This run uses the ASAP7 PDK with modified .lib files. The gates' delay, capacitance and power values were changed, so the results differ from those of the original ASAP7. The other PDK files (.lef, .gds, wire RC) are unchanged.

`config.mk`:
```
export PLATFORM = asap7
export DESIGN_NAME = mem_copy_engine
export DESIGN_NICKNAME = d
export VERILOG_FILES = /design/src/rtl/mem_pkg.sv /design/src/rtl/mem_copy_engine.sv
export SDC_FILE = /design/constraint.sdc
export NUM_CORES = 1
export LEC_CHECK = 0
export BUFFER_PORTS_ARGS = -buffer_cell BUFx3_ASAP7_75t_R
export CORE_AREA = 1.5 1.5 13.5 13.7
export CORNER = TC
export CTS_CLUSTER_SIZE = 20
export DETAILED_ROUTE_END_ITERATION = 7
export DIE_AREA = 0 0 15 15.2
export PLACE_DENSITY = 0.78
export SKIP_LAST_GASP = 1
export SYNTH_ARGS = -nofsm -noshare
export SYNTH_HDL_FRONTEND = slang
export SYNTH_SLANG_ARGS = --single-unit
export TC_NLDM_LIB_FILES = /design/modified/asap7sc7p5t_AO_RVT_TT_nldm_211120.lib /design/modified/asap7sc7p5t_INVBUF_RVT_TT_nldm_220122.lib /design/modified/asap7sc7p5t_OA_RVT_TT_nldm_211120.lib /design/modified/asap7sc7p5t_SIMPLE_RVT_TT_nldm_211120.lib /design/modified/asap7sc7p5t_SEQ_RVT_TT_nldm_220123.lib
```
`constraint.sdc`:
```
# times in ps, capacitances in fF
create_clock -name clk -period 640 [get_ports clk]
set_input_delay 64 -clock clk [delete_from_list [all_inputs] [get_ports clk]]
set_output_delay 64 -clock clk [all_outputs]
set_load 2 [all_outputs]
```
`src/rtl/mem_pkg.sv`:
```
// Shared constants and state encoding for the 1024x32 word memory and its copy engine.
package mem_pkg;
    localparam int AW      = 10;
    localparam int DW      = 32;
    localparam int LEN_W   = 11;
    localparam int KEY_W   = 16;
    localparam int MAX_LEN = 1024;
    localparam logic [AW-1:0] PARK_ADDR = 10'd512;

    typedef enum logic [1:0] {
        IDLE,
        RD,
        WB
    } state_t;
endpackage

```
`src/rtl/mem_copy_engine.sv`:
```
// Key-gated forward block copy: one read and one write per cycle; the write port
// is parked on a scratch word (data 0) whenever no copy write is in flight.
module mem_copy_engine
    import mem_pkg::*;
(
    input  logic             clk,
    input  logic             rst,
    input  logic             req_valid,
    output logic             req_ready,
    input  logic [AW-1:0]    req_src,
    input  logic [AW-1:0]    req_dst,
    input  logic [LEN_W-1:0] req_len,
    input  logic [KEY_W-1:0] req_key,
    input  logic [KEY_W-1:0] key_access,
    output logic [AW-1:0]    read_address,
    output logic [AW-1:0]    write_address,
    output logic [DW-1:0]    data_in,
    input  logic [DW-1:0]    data_out,
    output logic             busy,
    output logic             done,
    output logic             err
);
    state_t            state_q, state_d;
    logic [AW-1:0]     src_q, dst_q, wr_addr_q;
    logic [LEN_W-1:0]  len_q, i_q;
    logic              wr_valid_q, done_q, err_q;
    logic              fire, reject;
    logic [AW-1:0]     park_off;

    assign fire = req_valid && req_ready;

    // Offset of the scratch word from dst, modulo the address space; a copy
    // whose destination range reaches it would be clobbered by parking.
    always_comb begin
        park_off = PARK_ADDR - req_dst;
        reject   = (req_len == '0)
                || (req_len > LEN_W'(MAX_LEN))
                || (req_key != key_access)
                || ({1'b0, park_off} < req_len);
    end

    always_comb begin
        state_d = state_q;
        case (state_q)
            IDLE: if (fire && !reject) state_d = RD;
            RD:   if (i_q == len_q - 1'b1) state_d = WB;
            WB:   state_d = IDLE;
            default: state_d = IDLE;
        endcase
    end

    always_ff @(posedge clk or posedge rst) begin
        if (rst) begin
            state_q    <= IDLE;
            src_q      <= '0;
            dst_q      <= '0;
            len_q      <= '0;
            i_q        <= '0;
            wr_valid_q <= 1'b0;
            wr_addr_q  <= '0;
            done_q     <= 1'b0;
            err_q      <= 1'b0;
        end else begin
            state_q    <= state_d;
            done_q     <= (state_q == WB);
            err_q      <= fire && reject;
            wr_valid_q <= (state_q == RD);
            wr_addr_q  <= dst_q + i_q[AW-1:0];
            if (fire && !reject) begin
                src_q <= req_src;
                dst_q <= req_dst;
                len_q <= req_len;
                i_q   <= '0;
            end else if (state_q == RD) begin
                i_q <= i_q + 1'b1;
            end
        end
    end

    assign req_ready    = (state_q == IDLE);
    assign busy         = (state_q != IDLE);
    assign done         = done_q;
    assign err          = err_q;
    assign read_address = (state_q == RD) ? (src_q + i_q[AW-1:0]) : '0;

    // Read data from the previous cycle passes straight through to the write port.
    assign write_address = wr_valid_q ? wr_addr_q : PARK_ADDR;
    assign data_in       = wr_valid_q ? data_out  : '0;
endmodule

```
`asap7_excerpts/config.mk`:
```
# Some lines of asap7/config.mk
# The design's config.mk overrides what is set with ?=.
export DONT_USE_CELLS          = *x1p*_ASAP7* *xp*_ASAP7*
export DONT_USE_CELLS          += SDF* ICG*
export IO_PLACER_H             ?= M4
export IO_PLACER_V             ?= M5
export MIN_ROUTING_LAYER       ?= M2
export MIN_CLK_ROUTING_LAYER   ?= M4
export MAX_ROUTING_LAYER       ?= M7
```
`asap7_excerpts/tech.lef`:
```
# Some lines of asap7/lef/asap7_tech_1x_201209.lef
LAYER M1
  TYPE ROUTING ;
  DIRECTION VERTICAL ;
  PITCH 0.036 ;
  WIDTH 0.018 ;
END M1
LAYER M2
  TYPE ROUTING ;
  DIRECTION HORIZONTAL ;
  WIDTH 0.018 ;
  PITCH 0.045 0.036 ;
END M2
LAYER M3
  TYPE ROUTING ;
  DIRECTION VERTICAL ;
  PITCH 0.036 ;
  WIDTH 0.018 ;
END M3
LAYER M4
  TYPE ROUTING ;
  DIRECTION HORIZONTAL ;
  PITCH 0.048 ;
  WIDTH 0.024 ;
END M4
LAYER M5
  TYPE ROUTING ;
  DIRECTION VERTICAL ;
  PITCH 0.048 ;
  WIDTH 0.024 ;
END M5
LAYER M6
  TYPE ROUTING ;
  DIRECTION HORIZONTAL ;
  PITCH 0.064 ;
  WIDTH 0.032 ;
END M6
LAYER M7
  TYPE ROUTING ;
  DIRECTION VERTICAL ;
  PITCH 0.064 ;
  WIDTH 0.032 ;
  TYPE ROUTING ;
  DIRECTION VERTICAL ;
END M7
# Some lines of asap7/lef/asap7sc7p5t_28_R_1x_220121a.lef
SITE asap7sc7p5t
  CLASS CORE ;
  SIZE 0.054 BY 0.270 ;
END asap7sc7p5t
```
`asap7_excerpts/setRC.tcl`:
```
# Some lines of asap7/setRC.tcl
# Resistance in kohm and capacitance in fF, per um of wire. Final timing uses extracted values instead.
set_layer_rc -layer M2 -resistance 4.62311E-02 -capacitance 1.84542E-01
set_layer_rc -layer M3 -resistance 3.63251E-02 -capacitance 1.53955E-01
set_layer_rc -layer M4 -resistance 2.03083E-02 -capacitance 1.89434E-01
set_layer_rc -layer M5 -resistance 1.93005E-02 -capacitance 1.71593E-01
set_layer_rc -layer M6 -resistance 1.18619E-02 -capacitance 1.76146E-01
set_layer_rc -layer M7 -resistance 1.25311E-02 -capacitance 1.47030E-01
set_wire_rc -signal -resistance 3.23151E-02 -capacitance 1.73323E-01
set_wire_rc -clock -resistance 5.13971E-02 -capacitance 1.44549E-01
```
`asap7_excerpts/modified/cells.lib`:
```
/* modified .lib (not the original values) */
/* Excerpt of the modified library that the flow read. Cells: for some kinds of gate, the type with
   the most total area after synthesis of run 1. Some cells of the worst setup path after synthesis
   of run 1 are included. Delay tables are given for some arcs of that path, cut to the rows and
   columns near its slews and loads. Of an arc's conditions, only those that set its delay on the
   path are kept. The other tables are samples, cut to their first index points. All files have the
   units and conditions of the first. Other cells, attributes and tables are omitted. */
/* /design/modified/asap7sc7p5t_AO_RVT_TT_nldm_211120.lib (modified) */
library (asap7sc7p5t_AO_RVT_TT_nldm_211120) {
  delay_model : table_lookup;
  capacitive_load_unit (1,ff);
  leakage_power_unit : "1pW";
  time_unit : "1ps";
  voltage_unit : "1V";
  nom_voltage : 0.7;
  lu_table_template (delay_template_7x7_x1) {
    variable_1 : input_net_transition;
    variable_2 : total_output_net_capacitance;
  }
  power_lut_template (power_template_7x7_x1) {
    variable_1 : input_transition_time;
    variable_2 : total_output_net_capacitance;
  }
  cell (AO211x2_ASAP7_75t_R) {
    area : 0.23328;
    leakage_power () {
      value : 150.212;
    }
    pin (Y) {
      direction : output;
      function : "(A1 * A2) + (B) + (C)";
      timing () {
        related_pin : "A1";
        timing_sense : positive_unate;
        timing_type : combinational;
        cell_rise (delay_template_7x7_x1) {
          index_1 ("5, 10");
          index_2 ("1.44, 2.88, 5.76");
          values ( \
            "30.1202, 34.4538, 41.8388", \
            "31.6487, 36.0077, 43.3947" \
          );
        }
      }
      internal_power () {
        related_pin : "C";
        when : "(!A1 * !A2 * !B)";
        rise_power (power_template_7x7_x1) {
          index_1 ("5, 10, 20");
          index_2 ("1.44, 2.88, 5.76");
          values ( \
            "0.145681, 0.153406, 0.161756", \
            "0.138556, 0.146065, 0.154313", \
            "0.129016, 0.134193, 0.141612" \
          );
        }
      }
    }
    pin (A1) {
      direction : input;
      capacitance : 1.08558;
    }
    pin (A2) {
      direction : input;
      capacitance : 1.02287;
    }
    pin (B) {
      direction : input;
      capacitance : 0.984161;
    }
    pin (C) {
      direction : input;
      capacitance : 1.03184;
    }
  }
}
/* /design/modified/asap7sc7p5t_INVBUF_RVT_TT_nldm_220122.lib (modified) */
library (asap7sc7p5t_INVBUF_RVT_TT_nldm_211120) {
  lu_table_template (delay_template_7x7_x1) {
    variable_1 : input_net_transition;
    variable_2 : total_output_net_capacitance;
  }
  cell (BUFx2_ASAP7_75t_R) {
    area : 0.0729;
    leakage_power () {
      value : 106.412;
    }
    pin (Y) {
      direction : output;
      function : "A";
      timing () {
        related_pin : "A";
        timing_sense : positive_unate;
        timing_type : combinational;
        cell_rise (delay_template_7x7_x1) {
          index_1 ("5, 10");
          index_2 ("1.44, 2.88, 5.76");
          values ( \
            "18.1674, 21.7244, 28.134", \
            "20.0745, 23.5567, 30.0838" \
          );
        }
      }
    }
    pin (A) {
      direction : input;
      capacitance : 0.630449;
    }
  }
  cell (INVx1_ASAP7_75t_R) {
    area : 0.04374;
    leakage_power () {
      value : 37.3459;
    }
    pin (Y) {
      direction : output;
      function : "!A";
      timing () {
        related_pin : "A";
        timing_sense : negative_unate;
        timing_type : combinational;
        cell_rise (delay_template_7x7_x1) {
          index_1 ("20, 40, 80, 160");
          index_2 ("1.44, 2.88, 5.76");
          values ( \
            "26.8727, 37.2497, 57.1252", \
            "36.4295, 49.6955, 70.3329", \
            "49.497, 68.1836, 95.6025", \
            "67.4163, 93.3874, 131.597" \
          );
        }
      }
    }
    pin (A) {
      direction : input;
      capacitance : 0.650924;
    }
  }
}
/* /design/modified/asap7sc7p5t_OA_RVT_TT_nldm_211120.lib (modified) */
library (asap7sc7p5t_OA_RVT_TT_nldm_211120) {
  lu_table_template (delay_template_7x7_x1) {
    variable_1 : input_net_transition;
    variable_2 : total_output_net_capacitance;
  }
  cell (OA21x2_ASAP7_75t_R) {
    area : 0.10206;
    leakage_power () {
      value : 161.818;
    }
    pin (Y) {
      direction : output;
      function : "(A1 * B) + (A2 * B)";
      timing () {
        related_pin : "A1";
        timing_sense : positive_unate;
        timing_type : combinational;
        cell_rise (delay_template_7x7_x1) {
          index_1 ("5, 10, 20");
          index_2 ("1.44, 2.88");
          values ( \
            "37.6525, 44.2357", \
            "40.3674, 46.9462", \
            "46.2765, 52.7554" \
          );
        }
      }
    }
    pin (A1) {
      direction : input;
      capacitance : 0.643433;
    }
    pin (A2) {
      direction : input;
      capacitance : 0.678474;
    }
    pin (B) {
      direction : input;
      capacitance : 0.664279;
    }
  }
}
/* /design/modified/asap7sc7p5t_SIMPLE_RVT_TT_nldm_211120.lib (modified) */
library (asap7sc7p5t_SIMPLE_RVT_TT_nldm_211120) {
  lu_table_template (delay_template_7x7_x1) {
    variable_1 : input_net_transition;
    variable_2 : total_output_net_capacitance;
  }
  power_lut_template (power_template_7x7_x1) {
    variable_1 : input_transition_time;
    variable_2 : total_output_net_capacitance;
  }
  cell (AND2x2_ASAP7_75t_R) {
    area : 0.08748;
    leakage_power () {
      value : 151.284;
    }
    pin (Y) {
      direction : output;
      function : "(A * B)";
      timing () {
        related_pin : "A";
        timing_sense : positive_unate;
        timing_type : combinational;
        cell_rise (delay_template_7x7_x1) {
          index_1 ("5, 10");
          index_2 ("1.44, 2.88");
          values ( \
            "20.2102, 23.937", \
            "21.47, 25.1856" \
          );
        }
      }
    }
    pin (A) {
      direction : input;
      capacitance : 0.463993;
    }
    pin (B) {
      direction : input;
      capacitance : 0.505269;
    }
  }
  cell (FAx1_ASAP7_75t_R) {
    area : 0.20412;
    pin (CON) {
      direction : output;
      function : "(!A * !B) + (!A * !CI) + (!B * !CI)";
      timing () {
        related_pin : "CI";
        timing_sense : negative_unate;
        timing_type : combinational;
        when : "(A * !B)";
        cell_fall (delay_template_7x7_x1) {
          index_1 ("40, 80, 160");
          index_2 ("0.72, 1.44, 2.88, 5.76");
          values ( \
            "29.5743, 35.9115, 46.1782, 66.4468", \
            "38.6312, 46.8856, 60.5649, 82.984", \
            "49.9984, 61.3147, 79.3588, 109.765" \
          );
        }
      }
    }
    pin (SN) {
      direction : output;
      function : "(A * B * !CI) + (A * !B * CI) + (!A * B * CI) + (!A * !B * !CI)";
    }
    pin (A) {
      direction : input;
      capacitance : 2.11927;
    }
    pin (B) {
      direction : input;
      capacitance : 2.31618;
    }
    pin (CI) {
      direction : input;
      capacitance : 1.73357;
    }
  }
  cell (MAJx2_ASAP7_75t_R) {
    area : 0.13122;
    leakage_power () {
      value : 188.775;
    }
    pin (Y) {
      direction : output;
      function : "(A * B) + (A * C) + (B * C)";
    }
    pin (A) {
      direction : input;
      capacitance : 0.693237;
    }
    pin (B) {
      direction : input;
      capacitance : 1.30814;
    }
    pin (C) {
      direction : input;
      capacitance : 1.11245;
    }
  }
  cell (NAND2x1_ASAP7_75t_R) {
    area : 0.08748;
    leakage_power () {
      value : 94.8849;
    }
    pin (Y) {
      direction : output;
      function : "(!A) + (!B)";
      timing () {
        related_pin : "A";
        timing_sense : negative_unate;
        timing_type : combinational;
        cell_rise (delay_template_7x7_x1) {
          index_1 ("5, 10");
          index_2 ("0.72, 1.44, 2.88");
          values ( \
            "10.9997, 14.1418, 20.2702", \
            "12.818, 16.0632, 22.1712" \
          );
        }
      }
    }
    pin (A) {
      direction : input;
      capacitance : 0.990183;
    }
    pin (B) {
      direction : input;
      capacitance : 0.990331;
    }
  }
  cell (NOR2x1_ASAP7_75t_R) {
    area : 0.08748;
    leakage_power () {
      value : 94.3722;
    }
    pin (Y) {
      direction : output;
      function : "(!A * !B)";
      timing () {
        related_pin : "A";
        timing_sense : negative_unate;
        timing_type : combinational;
        cell_rise (delay_template_7x7_x1) {
          index_1 ("5, 10");
          index_2 ("0.72, 1.44");
          values ( \
            "12.6298, 16.4477", \
            "14.6759, 18.524" \
          );
        }
      }
    }
    pin (A) {
      direction : input;
      capacitance : 0.971319;
    }
    pin (B) {
      direction : input;
      capacitance : 0.986665;
    }
  }
  cell (OR3x1_ASAP7_75t_R) {
    area : 0.08748;
    leakage_power () {
      value : 74.0899;
    }
    pin (Y) {
      direction : output;
      function : "(A) + (B) + (C)";
      timing () {
        related_pin : "A";
        timing_sense : positive_unate;
        timing_type : combinational;
        cell_rise (delay_template_7x7_x1) {
          index_1 ("5, 10");
          index_2 ("0.72, 1.44, 2.88");
          values ( \
            "22.751, 27.9841, 37.929", \
            "25.6165, 30.8397, 40.8003" \
          );
        }
      }
    }
    pin (A) {
      direction : input;
      capacitance : 0.603339;
    }
    pin (B) {
      direction : input;
      capacitance : 0.564123;
    }
    pin (C) {
      direction : input;
      capacitance : 0.564415;
    }
  }
  cell (TIEHIx1_ASAP7_75t_R) {
    area : 0.04374;
    leakage_power () {
      value : 1.03466;
    }
    pin (H) {
      direction : output;
      function : "1";
    }
  }
  cell (XNOR2x2_ASAP7_75t_R) {
    area : 0.16038;
    leakage_power () {
      value : 229.441;
    }
    pin (Y) {
      direction : output;
      function : "(A * B) + (!A * !B)";
      timing () {
        related_pin : "B";
        timing_sense : negative_unate;
        timing_type : combinational;
        when : "!A";
        cell_rise (delay_template_7x7_x1) {
          index_1 ("5, 10, 20");
          index_2 ("1.44, 2.88, 5.76");
          values ( \
            "34.9691, 39.0642, 46.5125", \
            "36.8744, 40.9421, 48.3919", \
            "40.5755, 44.674, 52.1255" \
          );
        }
      }
      internal_power () {
        related_pin : "B";
        when : "!A";
        rise_power (power_template_7x7_x1) {
          index_1 ("5, 10, 20");
          index_2 ("1.44, 2.88, 5.76");
          values ( \
            "0.39665, 0.402998, 0.409237", \
            "0.393443, 0.399528, 0.405539", \
            "0.388721, 0.394806, 0.401158" \
          );
        }
      }
    }
    pin (A) {
      direction : input;
      capacitance : 1.16719;
    }
    pin (B) {
      direction : input;
      capacitance : 1.12842;
    }
  }
}
/* /design/modified/asap7sc7p5t_SEQ_RVT_TT_nldm_220123.lib (modified) */
library (asap7sc7p5t_SEQ_RVT_TT_nldm_220123) {
  lu_table_template (delay_template_7x7) {
    variable_1 : input_net_transition;
    variable_2 : total_output_net_capacitance;
  }
  power_lut_template (passive_power_template_7x1) {
    variable_1 : input_transition_time;
  }
  cell (DFFASRHQNx1_ASAP7_75t_R) {
    area : 0.37908;
    leakage_power () {
      value : 409.748;
    }
    pin (QN) {
      direction : output;
      function : "IQN";
      timing () {
        related_pin : "CLK";
        timing_sense : non_unate;
        timing_type : rising_edge;
        cell_fall (delay_template_7x7) {
          index_1 ("5, 10");
          index_2 ("2.88, 5.76");
          values ( \
            "112.923, 135.484", \
            "115.828, 138.389" \
          );
        }
      }
    }
    pin (CLK) {
      direction : input;
      capacitance : 0.532334;
      internal_power () {
        when : "(!D * !RESETN * !SETN * !QN)";
        rise_power (passive_power_template_7x1) {
          index_1 ("5, 10");
          values ( \
            "0.18157, 0.179593" \
          );
        }
      }
    }
    pin (D) {
      direction : input;
      capacitance : 0.645931;
    }
    pin (RESETN) {
      direction : input;
      capacitance : 0.850758;
    }
    pin (SETN) {
      direction : input;
      capacitance : 1.24137;
    }
    ff (IQN,IQNN) {
      clear : "!SETN";
      clocked_on : "CLK";
      next_state : "!D";
      preset : "!RESETN";
    }
  }
}
```
The following results are with the modified .lib, not the original.
Cells and area after synthesis of run 1, for the excerpt's cell types --
Instances and area:
- DFFASRHQNx1 | count 57, area 21.608 µm²
- AO211x2 | count 33, area 7.698 µm²
- XNOR2x2 | count 42, area 6.736 µm²
- AND2x2 | count 51, area 4.461 µm²
- OA21x2 | count 38, area 3.878 µm²
- INVx1 | count 70, area 3.062 µm²
- MAJx2 | count 14, area 1.837 µm²
- FAx1 | count 8, area 1.633 µm²
- NOR2x1 | count 18, area 1.575 µm²
- BUFx2 | count 20, area 1.458 µm²
- OR3x1 | count 16, area 1.400 µm²
- NAND2x1 | count 11, area 0.962 µm²
- TIEHIx1 | count 1, area 0.044 µm²
- other types (21) | count 104, area 12.349 µm²
- total | count 483, area 68.701 µm²

Worst setup path after synthesis of run 1, arc by arc --
OpenSTA, ideal clock, no wires.
Launch: path type reg2reg, launch clock arrival 0.0 ps
Arcs:
- DFFASRHQNx1 | pins CLK->QN, edge in and out rise->fall, input slew 0.0 ps, fanout 6, output load 5.35 fF, cell delay 129.4 ps, arrival at the output 129.4 ps
- INVx1 | pins A->Y, edge in and out fall->rise, input slew 90.5 ps, fanout 3, output load 3.56 fF, cell delay 78.3 ps, arrival at the output 207.7 ps
- FAx1 | pins B->CON, edge in and out rise->fall, input slew 92.2 ps, fanout 1, output load 0.65 fF, cell delay 42.2 ps, arrival at the output 249.9 ps
- INVx1 | pins A->Y, edge in and out fall->rise, input slew 46.6 ps, fanout 1, output load 1.73 fF, cell delay 41.5 ps, arrival at the output 291.4 ps
- FAx1 | pins CI->CON, edge in and out rise->fall, input slew 47.9 ps, fanout 1, output load 0.65 fF, cell delay 30.7 ps, arrival at the output 322.1 ps
- INVx1 | pins A->Y, edge in and out fall->rise, input slew 42.9 ps, fanout 1, output load 1.73 fF, cell delay 40.1 ps, arrival at the output 362.2 ps
- FAx1 | pins CI->CON, edge in and out rise->fall, input slew 46.3 ps, fanout 1, output load 0.65 fF, cell delay 30.4 ps, arrival at the output 392.6 ps
- INVx1 | pins A->Y, edge in and out fall->rise, input slew 51.5 ps, fanout 1, output load 1.73 fF, cell delay 43.2 ps, arrival at the output 435.8 ps
- FAx1 | pins CI->CON, edge in and out rise->fall, input slew 49.9 ps, fanout 2, output load 1.76 fF, cell delay 41.1 ps, arrival at the output 476.9 ps
- INVx1 | pins A->Y, edge in and out fall->rise, input slew 58.5 ps, fanout 1, output load 1.73 fF, cell delay 45.6 ps, arrival at the output 522.5 ps
- FAx1 | pins CI->CON, edge in and out rise->fall, input slew 52.8 ps, fanout 2, output load 2.11 fF, cell delay 44.8 ps, arrival at the output 567.3 ps
- MAJx2 | pins C->Y, edge in and out fall->fall, input slew 58.9 ps, fanout 1, output load 1.11 fF, cell delay 48.0 ps, arrival at the output 615.3 ps
- MAJx2 | pins C->Y, edge in and out fall->fall, input slew 15.3 ps, fanout 1, output load 1.00 fF, cell delay 35.3 ps, arrival at the output 650.6 ps
- XNOR2x2 | pins B->Y, edge in and out fall->rise, input slew 14.9 ps, fanout 1, output load 0.65 fF, cell delay 36.4 ps, arrival at the output 687.1 ps
End of the path: data arrival time 687.1 ps, data required time 605.7 ps, path slack -81.3 ps

The following results are with the modified .lib, not the original.
==> results_dict.tcl, run 1 <==
set metrics [dict create \
    final_cells 806 \
    via_per_inst 6.36 \
    pre_cts_ws_ps -42.0 \
    wl_m3_um 738 \
    cp.required_ps 576 \
    ys_ff_latch 57 \
    reg2reg_depth 15 \
    wirelength_um 1570 \
    min_period_ps 734 \
    start_kind "register" \
    nets 819 \
    final_cell_mix "185 x BUFx3, 68 x INVx1, 57 x DFFASRHQNx1, 57 x TIEHIx1, 51 x AND2x2" \
    initial_utilization_pct 48.2 \
    grt_pass1_wl_um 2520 \
    cts_tree "built" \
    drcViolationCount 0 \
    synthFlopType "DFFASRHQNx1" \
    core-area_um2 142 \
    synth-async-reset-ratio_pct 100 \
    grt_usage_pct 8.39 \
    syn_avg_cell_area_um2 0.142 \
    clock.fmax_mhz 1360 \
    syn_area_um2 68.7 \
    dr.pass1.iters 4 \
    root_buffer "BUFx4" \
    layout-drive-gt1-share_pct 58.2 \
    synth_cell_type_count 34 \
    switching_power_w 0.0000656 \
    p_comb_share_pct 25.8 \
    ios 154 \
    violations "setup timing" \
    skew_ps 4.31 \
    grt-ovfl-total 0 \
    area_delta_synth_final_pct 31.7 \
    drv_cap 0 \
    setup.worst_path.start "src_q[0]$_DFFE_PP0P_" \
    cts_buffers 9 \
    routed-wl-m4_um 172 \
    hp-class "input port to register" \
    placedCellCount 782 \
    drt-initial-drc-count 94 \
    m2_length_um 587 \
    ant_nets 0 \
    final_common_cell "BUFx3" \
    yosys_warnings 1 \
    hold_depth 2 \
    critPathMaxFanout 2 \
    die_w_um 15 \
    clk_latency_ps 69 \
    cts_buffer_depth 2 \
    pwr_density_cell_mw_per_mm2 2130 \
    grt_start_max_net_pins 58 \
    path_clk_slew_ps 22 \
    worstPathArrival_ps 670 \
    setup_tns_ps -246 \
    leakagePower_nw 79.8 \
    die_h_um 15.2 \
    avgRoutedWirePerCell_um 1.94 \
    htree_levels 3 \
    seqPwrFrac_pct 21.4 \
    worstReg2RegStart "i_q[1]$_DFFE_PP0P_" \
    tightest_slew_ps 195 \
    vias 5124 \
    cts.sinks 57 \
    hold_violations 0 \
    diodes 0 \
    netlist_instances 483 \
    ir_worst_vdd_mv 0.741 \
    hold_buffers 0 \
    row_count 44 \
    finalWorstSetupSlack_ps -93.8 \
    portBuffers 153 \
    slew_headroom_pct 39.0 \
    fin_crit_sh_pct 115 \
    internal-power_w 0.000127 \
    grt_pass1_vias 5117 \
    hp-start "req_src[8]" \
    p_clk_share_pct 52.8 \
    status "finished, violations left" \
    critPathCaptureType "output pin" \
    yosysSeqAreaShare_pct 31.5 \
    drv_slew 0 \
    highest_layer "M5" \
    routabilityCongestion 0.624 \
    die-area_um2 228 \
    place_hpwl_um 1310 \
    switching_share_pct 34.1 \
    rsz0062_at_grt "yes" \
    setup_viol 7 \
    worst-setup-path-type "register to output pin" \
]
state kept, by name (all words and copies together), names as in the netlist:
name / cells
dst_q: 10
done: 1
wr_valid_q: 1
wr_addr_q: 10
i_q: 11
src_q: 10
state_q: 2
err: 1
len_q: 11
power groups by stage:
stage | Combinational, W | Sequential (W) | Clock, W
3_5_place_dp | 0.0000497 | 0.0000426 | 0
6_report | 0.0000496 | 0.0000413 | 0.000101
3_3_place_gp | 0.0000490 | 0.0000426 | 0
4_1_cts | 0.0000497 | 0.0000413 | 0.000102
2_1_floorplan | 0.0000254 | 0.0000426 | 0
5_1_grt | 0.0000518 | 0.0000412 | 0.000105
critical path: stages, from the launching register on:
cell	delay (ps)
DFFASRHQNx1	107
OR2x2	61
FAx1	30
INVx1	41
FAx1	48
INVx1	31
MAJx2	43
AO221x1	37
OA211x2	68
OA22x2	55
XNOR2x2	40
AND2x2	20
BUFx3	19
logic make-up after synthesis:
logic type	share of synthesized area, %
AO/OA/AOI/OAI	23.7
XOR/XNOR	13.3
adder cells (fa/ha/maj)	5.05
buffers and inverters	7.81
flip-flops	31.5
other	0.0637
AND/OR/NAND/NOR	18.6
Yosys cell counts (all sizes together) (3+ instances only):
cell       number  area share (%)
AND2           51             6.5
NAND2          11             1.4
DFFASRHQN      57              31
XOR2           15             3.5
BUF            27             3.4
AO21            6            0.76
OR4             4            0.59
AND5            6             1.0
FA              8             2.4
INV            70             4.5
AND4            7             1.1
OR3            16             2.0
NOR2           18             2.3
OA211           8             1.4
AND3           19             2.4
XNOR2          42             9.8
OR2             4            0.51
AO211          33              11
OA21           38             5.6
OR5             3            0.51
OAI21          10             1.7
AO221           4            0.85
MAJ            14             2.7
metal layers:
metal,global-route usage (%),up-vias
M1,-,2009
M2,18.4,2719
M3,16.7,338
M4,3.20,58
M5,2.59,0
M6,0,0
M7,0,-
what timing repair did:
item,CTS,global route
pin swaps,11,5
gates cloned,0,0
hold endpoints to repair,0,0
setup buffers,4,4
resized for setup,1,5
setup endpoints to repair,9,10
metrics by stage:
| stage | area, um2 | total power, W | utilization (%) | hold slack [ps] |
|---|---|---|---|---|
| final | 90.5 | 0.000192 | 63.5 | 23.1 |
| after global routing | 90.5 | 0.000198 | 63.5 | 18.8 |
| after CTS | 90.0 | 0.000193 | 63.2 | 22.4 |
| after detailed placement | 87.6 | 0.0000923 | 61.5 | 103 |
| after global placement | 87.6 | 0.0000916 | 61.5 | 103 |
| after floorplan | 71.2 | 0.0000680 | - | 85.6 |
final cells by class:
| cell class | count | area, um2 |
|---|---|---|
| clock buffer | 16 | 2.03 |
| fill | 713 | 51.9 |
| inverter | 70 | 3.15 |
| multi-input combinational | 328 | 41.7 |
| sequential | 57 | 21.6 |
| tap | 88 | 2.57 |
| tie | 57 | 2.49 |
| timing repair buffer | 190 | 16.9 |
path summary, 6_finish.rpt:
check | endpoint | slack (ps)
worst max-delay path | read_address[9] | -94
worst min-delay path | src_q[8]$_DFFE_PP0P_ | 23
worst max register to register | wr_addr_q[8]$_DFF_PP0_ | -22
worst min register to register | done$_DFF_PP0_ | 123
max in group asynchronous | state_q[1]$_DFFE_PP0P_ | 557
min in group asynchronous | i_q[8]$_DFFE_PP0P_ | 27
No activity file was read; power rests on OpenSTA's default activity.
==> run 2, diff against run 1 <==
--- a/config.mk
+++ b/config.mk
@@ -5,12 +5,12 @@
 export SDC_FILE = /design/constraint.sdc
 export NUM_CORES = 1
 export LEC_CHECK = 0
-export BUFFER_PORTS_ARGS = -buffer_cell BUFx3_ASAP7_75t_R
-export CORE_AREA = 1.5 1.5 13.5 13.7
+export CORE_AREA = 1.5 1.5 12.5 12.7
 export CORNER = TC
 export CTS_CLUSTER_SIZE = 20
 export DETAILED_ROUTE_END_ITERATION = 7
-export DIE_AREA = 0 0 15 15.2
+export DIE_AREA = 0 0 14 14.2
+export DONT_BUFFER_PORTS = 1
 export PLACE_DENSITY = 0.78
 export SKIP_LAST_GASP = 1
 export SYNTH_ARGS = -nofsm -noshare
The following results are with the modified .lib, not the original.
==> run 2 against run 1 <==
Against the previous run:
- clock-buffer cell count fell by 3
- via count fell by 11%
- critical path type unchanged
- the run still ends with setup timing unresolved
- non-clock buffer count fell by 161
- first-iteration DRC count rose by 41%
- clock skew rose by 1.0 ps
- critical path depth did not move
- maximum frequency rose by 2.3%
- register-to-register slack got worse by 35 ps
==> results_dict.tcl, run 2 (synthesis gave the netlist of run 1 again) <==
set metrics [dict create \
    status "finished, violations left" \
    violations "setup timing" \
    place_area_um2 73.7 \
    r2r_setup_slack_ps -57 \
    worstPathArrival_ps 653 \
    dr.pass1.iters 4 \
    avgRoutedWirePerCell_um 2.22 \
    hold_violations 0 \
    die-area_um2 199 \
    die_w_um 14 \
    critPathCaptureType "output pin" \
    nets 658 \
    vias 4546 \
    ant_nets 0 \
    pwr_density_cell_mw_per_mm2 2170 \
    cts_buffer_depth 2 \
    hold_buffers 0 \
    critPathMaxFanout 2 \
    layout-drive-gt1-share_pct 46.1 \
    initial_utilization_pct 56.6 \
    hp-class "input port to asynchronous set/reset pin" \
    path_clk_slew_ps 23 \
    slew_headroom_pct 33.2 \
    grt_start_max_net_pins 58 \
    diodes 0 \
    place_hpwl_um 1170 \
    finalInstanceArea_um2 76.0 \
    wirelength_um 1420 \
    leakagePower_nw 64.1 \
    cts.sinks 57 \
    grt-ovfl-total 0 \
    cts_buffers 9 \
    root_buffer "BUFx4" \
    drt-initial-drc-count 133 \
    grt_pass1_vias 4446 \
    clock.fmax_mhz 1390 \
    die_h_um 14.2 \
    core-area_um2 121 \
    start_kind "register" \
    utilization_pct 62.6 \
    top_regs "i_q (11), len_q (11)" \
    via_per_inst 7.11 \
    rsz0062_at_grt "yes" \
    min_period_ps 717 \
    area_delta_synth_final_pct 10.7 \
    row_count 41 \
    htree_levels 3 \
    ir_worst_vdd_mv 2.12 \
    finalPower_w 0.000165 \
    fin_crit_sh_pct 112 \
    final_cell_mix "68 x INVx1, 57 x DFFASRHQNx1, 57 x TIEHIx1" \
    portBuffers 0 \
    tightest_slew_ps 214 \
    pre_cts_ws_ps -34.1 \
    placedCellCount 621 \
    drv_slew 0 \
    finalWorstSetupSlack_ps -76.9 \
    grt_pass1_wl_um 2260 \
    drv_cap 0 \
    ios 154 \
    skew_ps 5.33 \
    cts_tree "built" \
    routabilityCongestion 0.564 \
    cp.required_ps 576 \
    clk_latency_ps 69 \
    final_common_cell "INVx1" \
    setup_viol 7 \
    final_cells 639 \
    worst-setup-path-type "register to output pin" \
    grt_usage_pct 8.76 \
    drcViolationCount 0 \
]
## run 2: cell count changes in the layout (fill, tap and decap cells not counted)
cell / before / now
AND2x2: 51 / 48
INVx5: 1 / 0
BUFx16f: 0 / 1
BUFx10: 3 / 1
BUFx2: 2 / 1
AND2x4: 0 / 3
INVx2: 0 / 1
BUFx8: 2 / 1
INVx3: 1 / 4
BUFx3: 185 / 28
BUFx6f: 5 / 1
## run 2: path summary, 6_finish.rpt
check | end | from | depth (start not counted)
worst max register to register | wr_addr_q[8]$_DFF_PP0_ | i_q[0]$_DFFE_PP0P_ | 15
worst min register to register | done$_DFF_PP0_ | state_q[0]$_DFFE_PP0P_ | 1
worst max-delay path | read_address[9] | i_q[0]$_DFFE_PP0P_ | 12
min in group clk | dst_q[2]$_DFFE_PP0P_ | req_dst[2] | 1
worst min-delay path | wr_addr_q[6]$_DFF_PP0_ | rst | 2
max in group asynchronous | state_q[0]$_DFFE_PP0P_ | rst | 2
## run 2: timing repair
action	4_1_cts	5_1_grt
pin swaps	5	9
endpoints found under the setup margin	8	10
setup buffers	3	2
gates resized for setup	3	1
## run 2: report_power, final
| group | total (W) | switching, W | internal [W] |
|---|---|---|---|
| registers | 0.0000412 | 0 | 0.0000412 |
| clock network | 0.0000970 | 0.0000444 | 0.0000525 |
| logic | 0.0000266 | 0.0000164 | 0.0000101 |
| total | 0.000165 | 0.0000608 | 0.000104 |
## run 2: critical path, stage by stage (launching register included)
cell and delay [ps]:
DFFASRHQNx1 101, BUFx3 30, OR2x2 43, FAx1 29, INVx1 41, FAx1 46
INVx1 29, MAJx2 42, AO221x1 36, OA211x2 68, OA22x2 55, XNOR2x2 40
AND2x2 24
## run 2: through the flow
stage	hold slack [ps]	setup TNS [ps]
5_1_grt	0.129	-525
3_5_place_dp	86.0	-90.4
2_1_floorplan	85.6	-153
6_report	3.23	-314
3_3_place_gp	85.8	-50.2
4_1_cts	3.48	-280
## run 2: layer usage
metal	global-route usage, %	wire length (um)
M2	18.4	480
M3	17.3	656
M6	0	0
M7	0	0
M5	2.96	61
M4	4.49	222
## run 2: layout make-up
| class | count | area [um2] |
|---|---|---|
| fillers | 592 | 45.3 |
| multi-input cells | 328 | 41.9 |
| flip-flops and latches | 57 | 21.6 |
| inverters | 70 | 3.11 |
| repair buffers | 29 | 2.60 |
| tie cells | 57 | 2.49 |
| well taps | 82 | 2.39 |
| clock buffers | 13 | 1.69 |
| clock inverters | 3 | 0.219 |
==> run 3, diff against run 2 <==
--- a/config.mk
+++ b/config.mk
@@ -5,11 +5,11 @@
 export SDC_FILE = /design/constraint.sdc
 export NUM_CORES = 1
 export LEC_CHECK = 0
-export CORE_AREA = 1.5 1.5 12.5 12.7
+export CORE_AREA = 1 1 12 12.2
 export CORNER = TC
 export CTS_CLUSTER_SIZE = 20
 export DETAILED_ROUTE_END_ITERATION = 7
-export DIE_AREA = 0 0 14 14.2
+export DIE_AREA = 0 0 13 13.2
 export DONT_BUFFER_PORTS = 1
 export PLACE_DENSITY = 0.78
 export SKIP_LAST_GASP = 1
The following results are with the modified .lib, not the original.
==> run 3 against run 2 <==
Against the previous run:
- the run still ends with setup timing unresolved
- die area shrank 14%
- global-route usage grew 0.67 points
- sequential cell count is the same
- cell count is the same
- via count shrank 1.3%
- clock-buffer cell count grew 3
==> results_dict.tcl, run 3 (synthesis gave the netlist of run 1 again) <==
set metrics [dict create \
    status "finished, violations left" \
    violations "setup timing" \
    layout-drive-gt1-share_pct 46.3 \
    final_common_cell "INVx1" \
    start_kind "register" \
    final_cell_mix "67 x INVx1, 57 x DFFASRHQNx1, 57 x TIEHIx1" \
    initial_utilization_pct 56.6 \
    hold_buffers 0 \
    die-area_um2 172 \
    finalInstanceArea_um2 76.2 \
    setup_viol 6 \
    core-area_um2 121 \
    cts_buffers 9 \
    internal-power_w 0.000111 \
    fin_crit_sh_pct 111 \
    ant_nets 0 \
    reg2reg_depth 14 \
    ios 154 \
    worstPathArrival_ps 646 \
    path_clk_slew_ps 21 \
    area_delta_synth_final_pct 11.0 \
    cts_buffer_depth 2 \
    critPathCaptureType "output pin" \
    portBuffers 0 \
    grt_pass1_vias 4394 \
    place_area_um2 73.5 \
    m2_length_um 425 \
    die_h_um 13.2 \
    min_period_ps 710 \
    wl_m3_um 649 \
    seqPwrFrac_pct 24.4 \
    r2r_end "wr_addr_q[8]$_DFF_PP0_" \
    hp-class "input port to asynchronous set/reset pin" \
    finalWorstSetupSlack_ps -70.5 \
    setup.worst_path.end "read_address[9]" \
    hold_violations 0 \
    wirelength_um 1340 \
    cts_tree "built" \
    switching_power_w 0.0000579 \
    place_hpwl_um 1100 \
    drv_cap 0 \
    critPathMaxFanout 2 \
    grt_usage_pct 9.43 \
    diodes 0 \
    utilization_pct 62.8 \
    vias 4487 \
    setup.worst_path.start "i_q[0]$_DFFE_PP0P_" \
    p_comb_share_pct 15.7 \
    routabilityCongestion 0.565 \
    grt-ovfl-total 0 \
    grt_pass1_wl_um 2110 \
    die_w_um 13 \
    slew_headroom_pct 35.3 \
    clock.fmax_mhz 1410 \
    row_count 41 \
    drcViolationCount 0 \
    root_buffer "BUFx4" \
    avgRoutedWirePerCell_um 2.10 \
    drv_slew 0 \
    dr.pass1.iters 4 \
    switching_share_pct 34.2 \
    htree_levels 3 \
    n_fill_cell 601 \
    ir_worst_vdd_mv 1.68 \
    routed-wl-m4_um 215 \
    via_per_inst 7.02 \
    leakagePower_nw 64.6 \
    clk_latency_ps 67 \
    rsz0062_at_grt "yes" \
    pwr_density_cell_mw_per_mm2 2220 \
    cp.required_ps 576 \
    drt-initial-drc-count 90 \
    grt_start_max_net_pins 58 \
    top_regs "i_q (11), len_q (11)" \
    tightest_slew_ps 207 \
    skew_ps 4.19 \
    cts.sinks 57 \
    worst-setup-path-type "register to output pin" \
    p_clk_share_pct 59.9 \
    nets 658 \
    r2r_setup_slack_ps -29 \
    worstReg2RegStart "i_q[0]$_DFFE_PP0P_" \
]
run 3: worst min path at each step:
| stage | end | slack (ps) | depth (start not counted) |
|---|---|---|---|
| after floorplan | dst_q[0]$_DFFE_PP0P_ | 86 | 1 |
| after global placement | src_q[4]$_DFFE_PP0P_ | 86 | 1 |
| after detailed placement | src_q[7]$_DFFE_PP0P_ | 86 | 1 |
| after CTS | src_q[3]$_DFFE_PP0P_ | 5 | 1 |
| final | i_q[10]$_DFFE_PP0P_ | 6 | 2 |
| after global routing | src_q[9]$_DFFE_PP0P_ | 3 | 1 |
run 3: repair_timing:
| action | 4_1_cts | 5_1_grt |
|---|---|---|
| setup endpoints to repair | 9 | 9 |
| pin swaps | 15 | 4 |
| setup buffers | 4 | 2 |
| cloned | 0 | 0 |
| resized for setup | 5 | 1 |
| endpoints found under the hold margin | 0 | 0 |
run 3: area by class of cell:
cell class	instances	area, um2	share of cell area (%)
Tie cell	57	2.49	3.27
Inverter	70	3.13	4.11
Sequential cell	57	21.6	28.3
Tap cell	82	2.39	3.14
Clock buffer	16	2.03	2.66
Multi-Input combinational cell	328	41.9	55.0
Timing Repair Buffer	29	2.65	3.48
run 3: layer usage:
metal / GRT usage (%) / share of wire (%) / up-vias
M1: - / - / 1688
M2: 19.4 / 32 / 2391
M3: 19.2 / 48 / 357
M4: 4.55 / 16 / 51
M5: 3.14 / 3.7 / 0
M6: 0 / 0 / 0
M7: 0 / 0 / -
run 3: stage by stage:
| step | setup slack [ps] | hold slack [ps] | power [W] | TNS [ps] | std cells |
|---|---|---|---|---|---|
| 6_report | -70.5 | 6.14 | 0.000169 | -198 | 639 |
| 5_1_grt | -97.3 | 2.58 | 0.000174 | -380 | 639 |
| 4_1_cts | -80.5 | 5.46 | 0.000169 | -236 | 638 |
| 3_5_place_dp | -47.7 | 86.0 | 0.0000693 | -125 | 618 |
| 3_3_place_gp | -34.8 | 85.7 | 0.0000689 | -85.1 | 618 |
| 2_1_floorplan | -44.5 | 85.6 | 0.0000680 | -153 | 539 |
run 3: power groups by stage:
stage          combinational (W)  clock (W)  sequential, W
2_1_floorplan          0.0000254          0      0.0000426
3_3_place_gp           0.0000263          0      0.0000426
3_5_place_dp           0.0000267          0      0.0000426
4_1_cts                0.0000266   0.000102      0.0000413
5_1_grt                0.0000281   0.000105      0.0000412
6_report               0.0000266   0.000101      0.0000413
run 3: worst max-delay path, stage by stage (launching register included):
cell,delay [ps]
DFFASRHQNx1,105
OR2x2,61
FAx1,31
INVx1,42
FAx1,46
INVx1,29
MAJx2,42
AO221x1,37
OA211x2,69
OA22x2,55
XNOR2x2,39
AND2x2,24
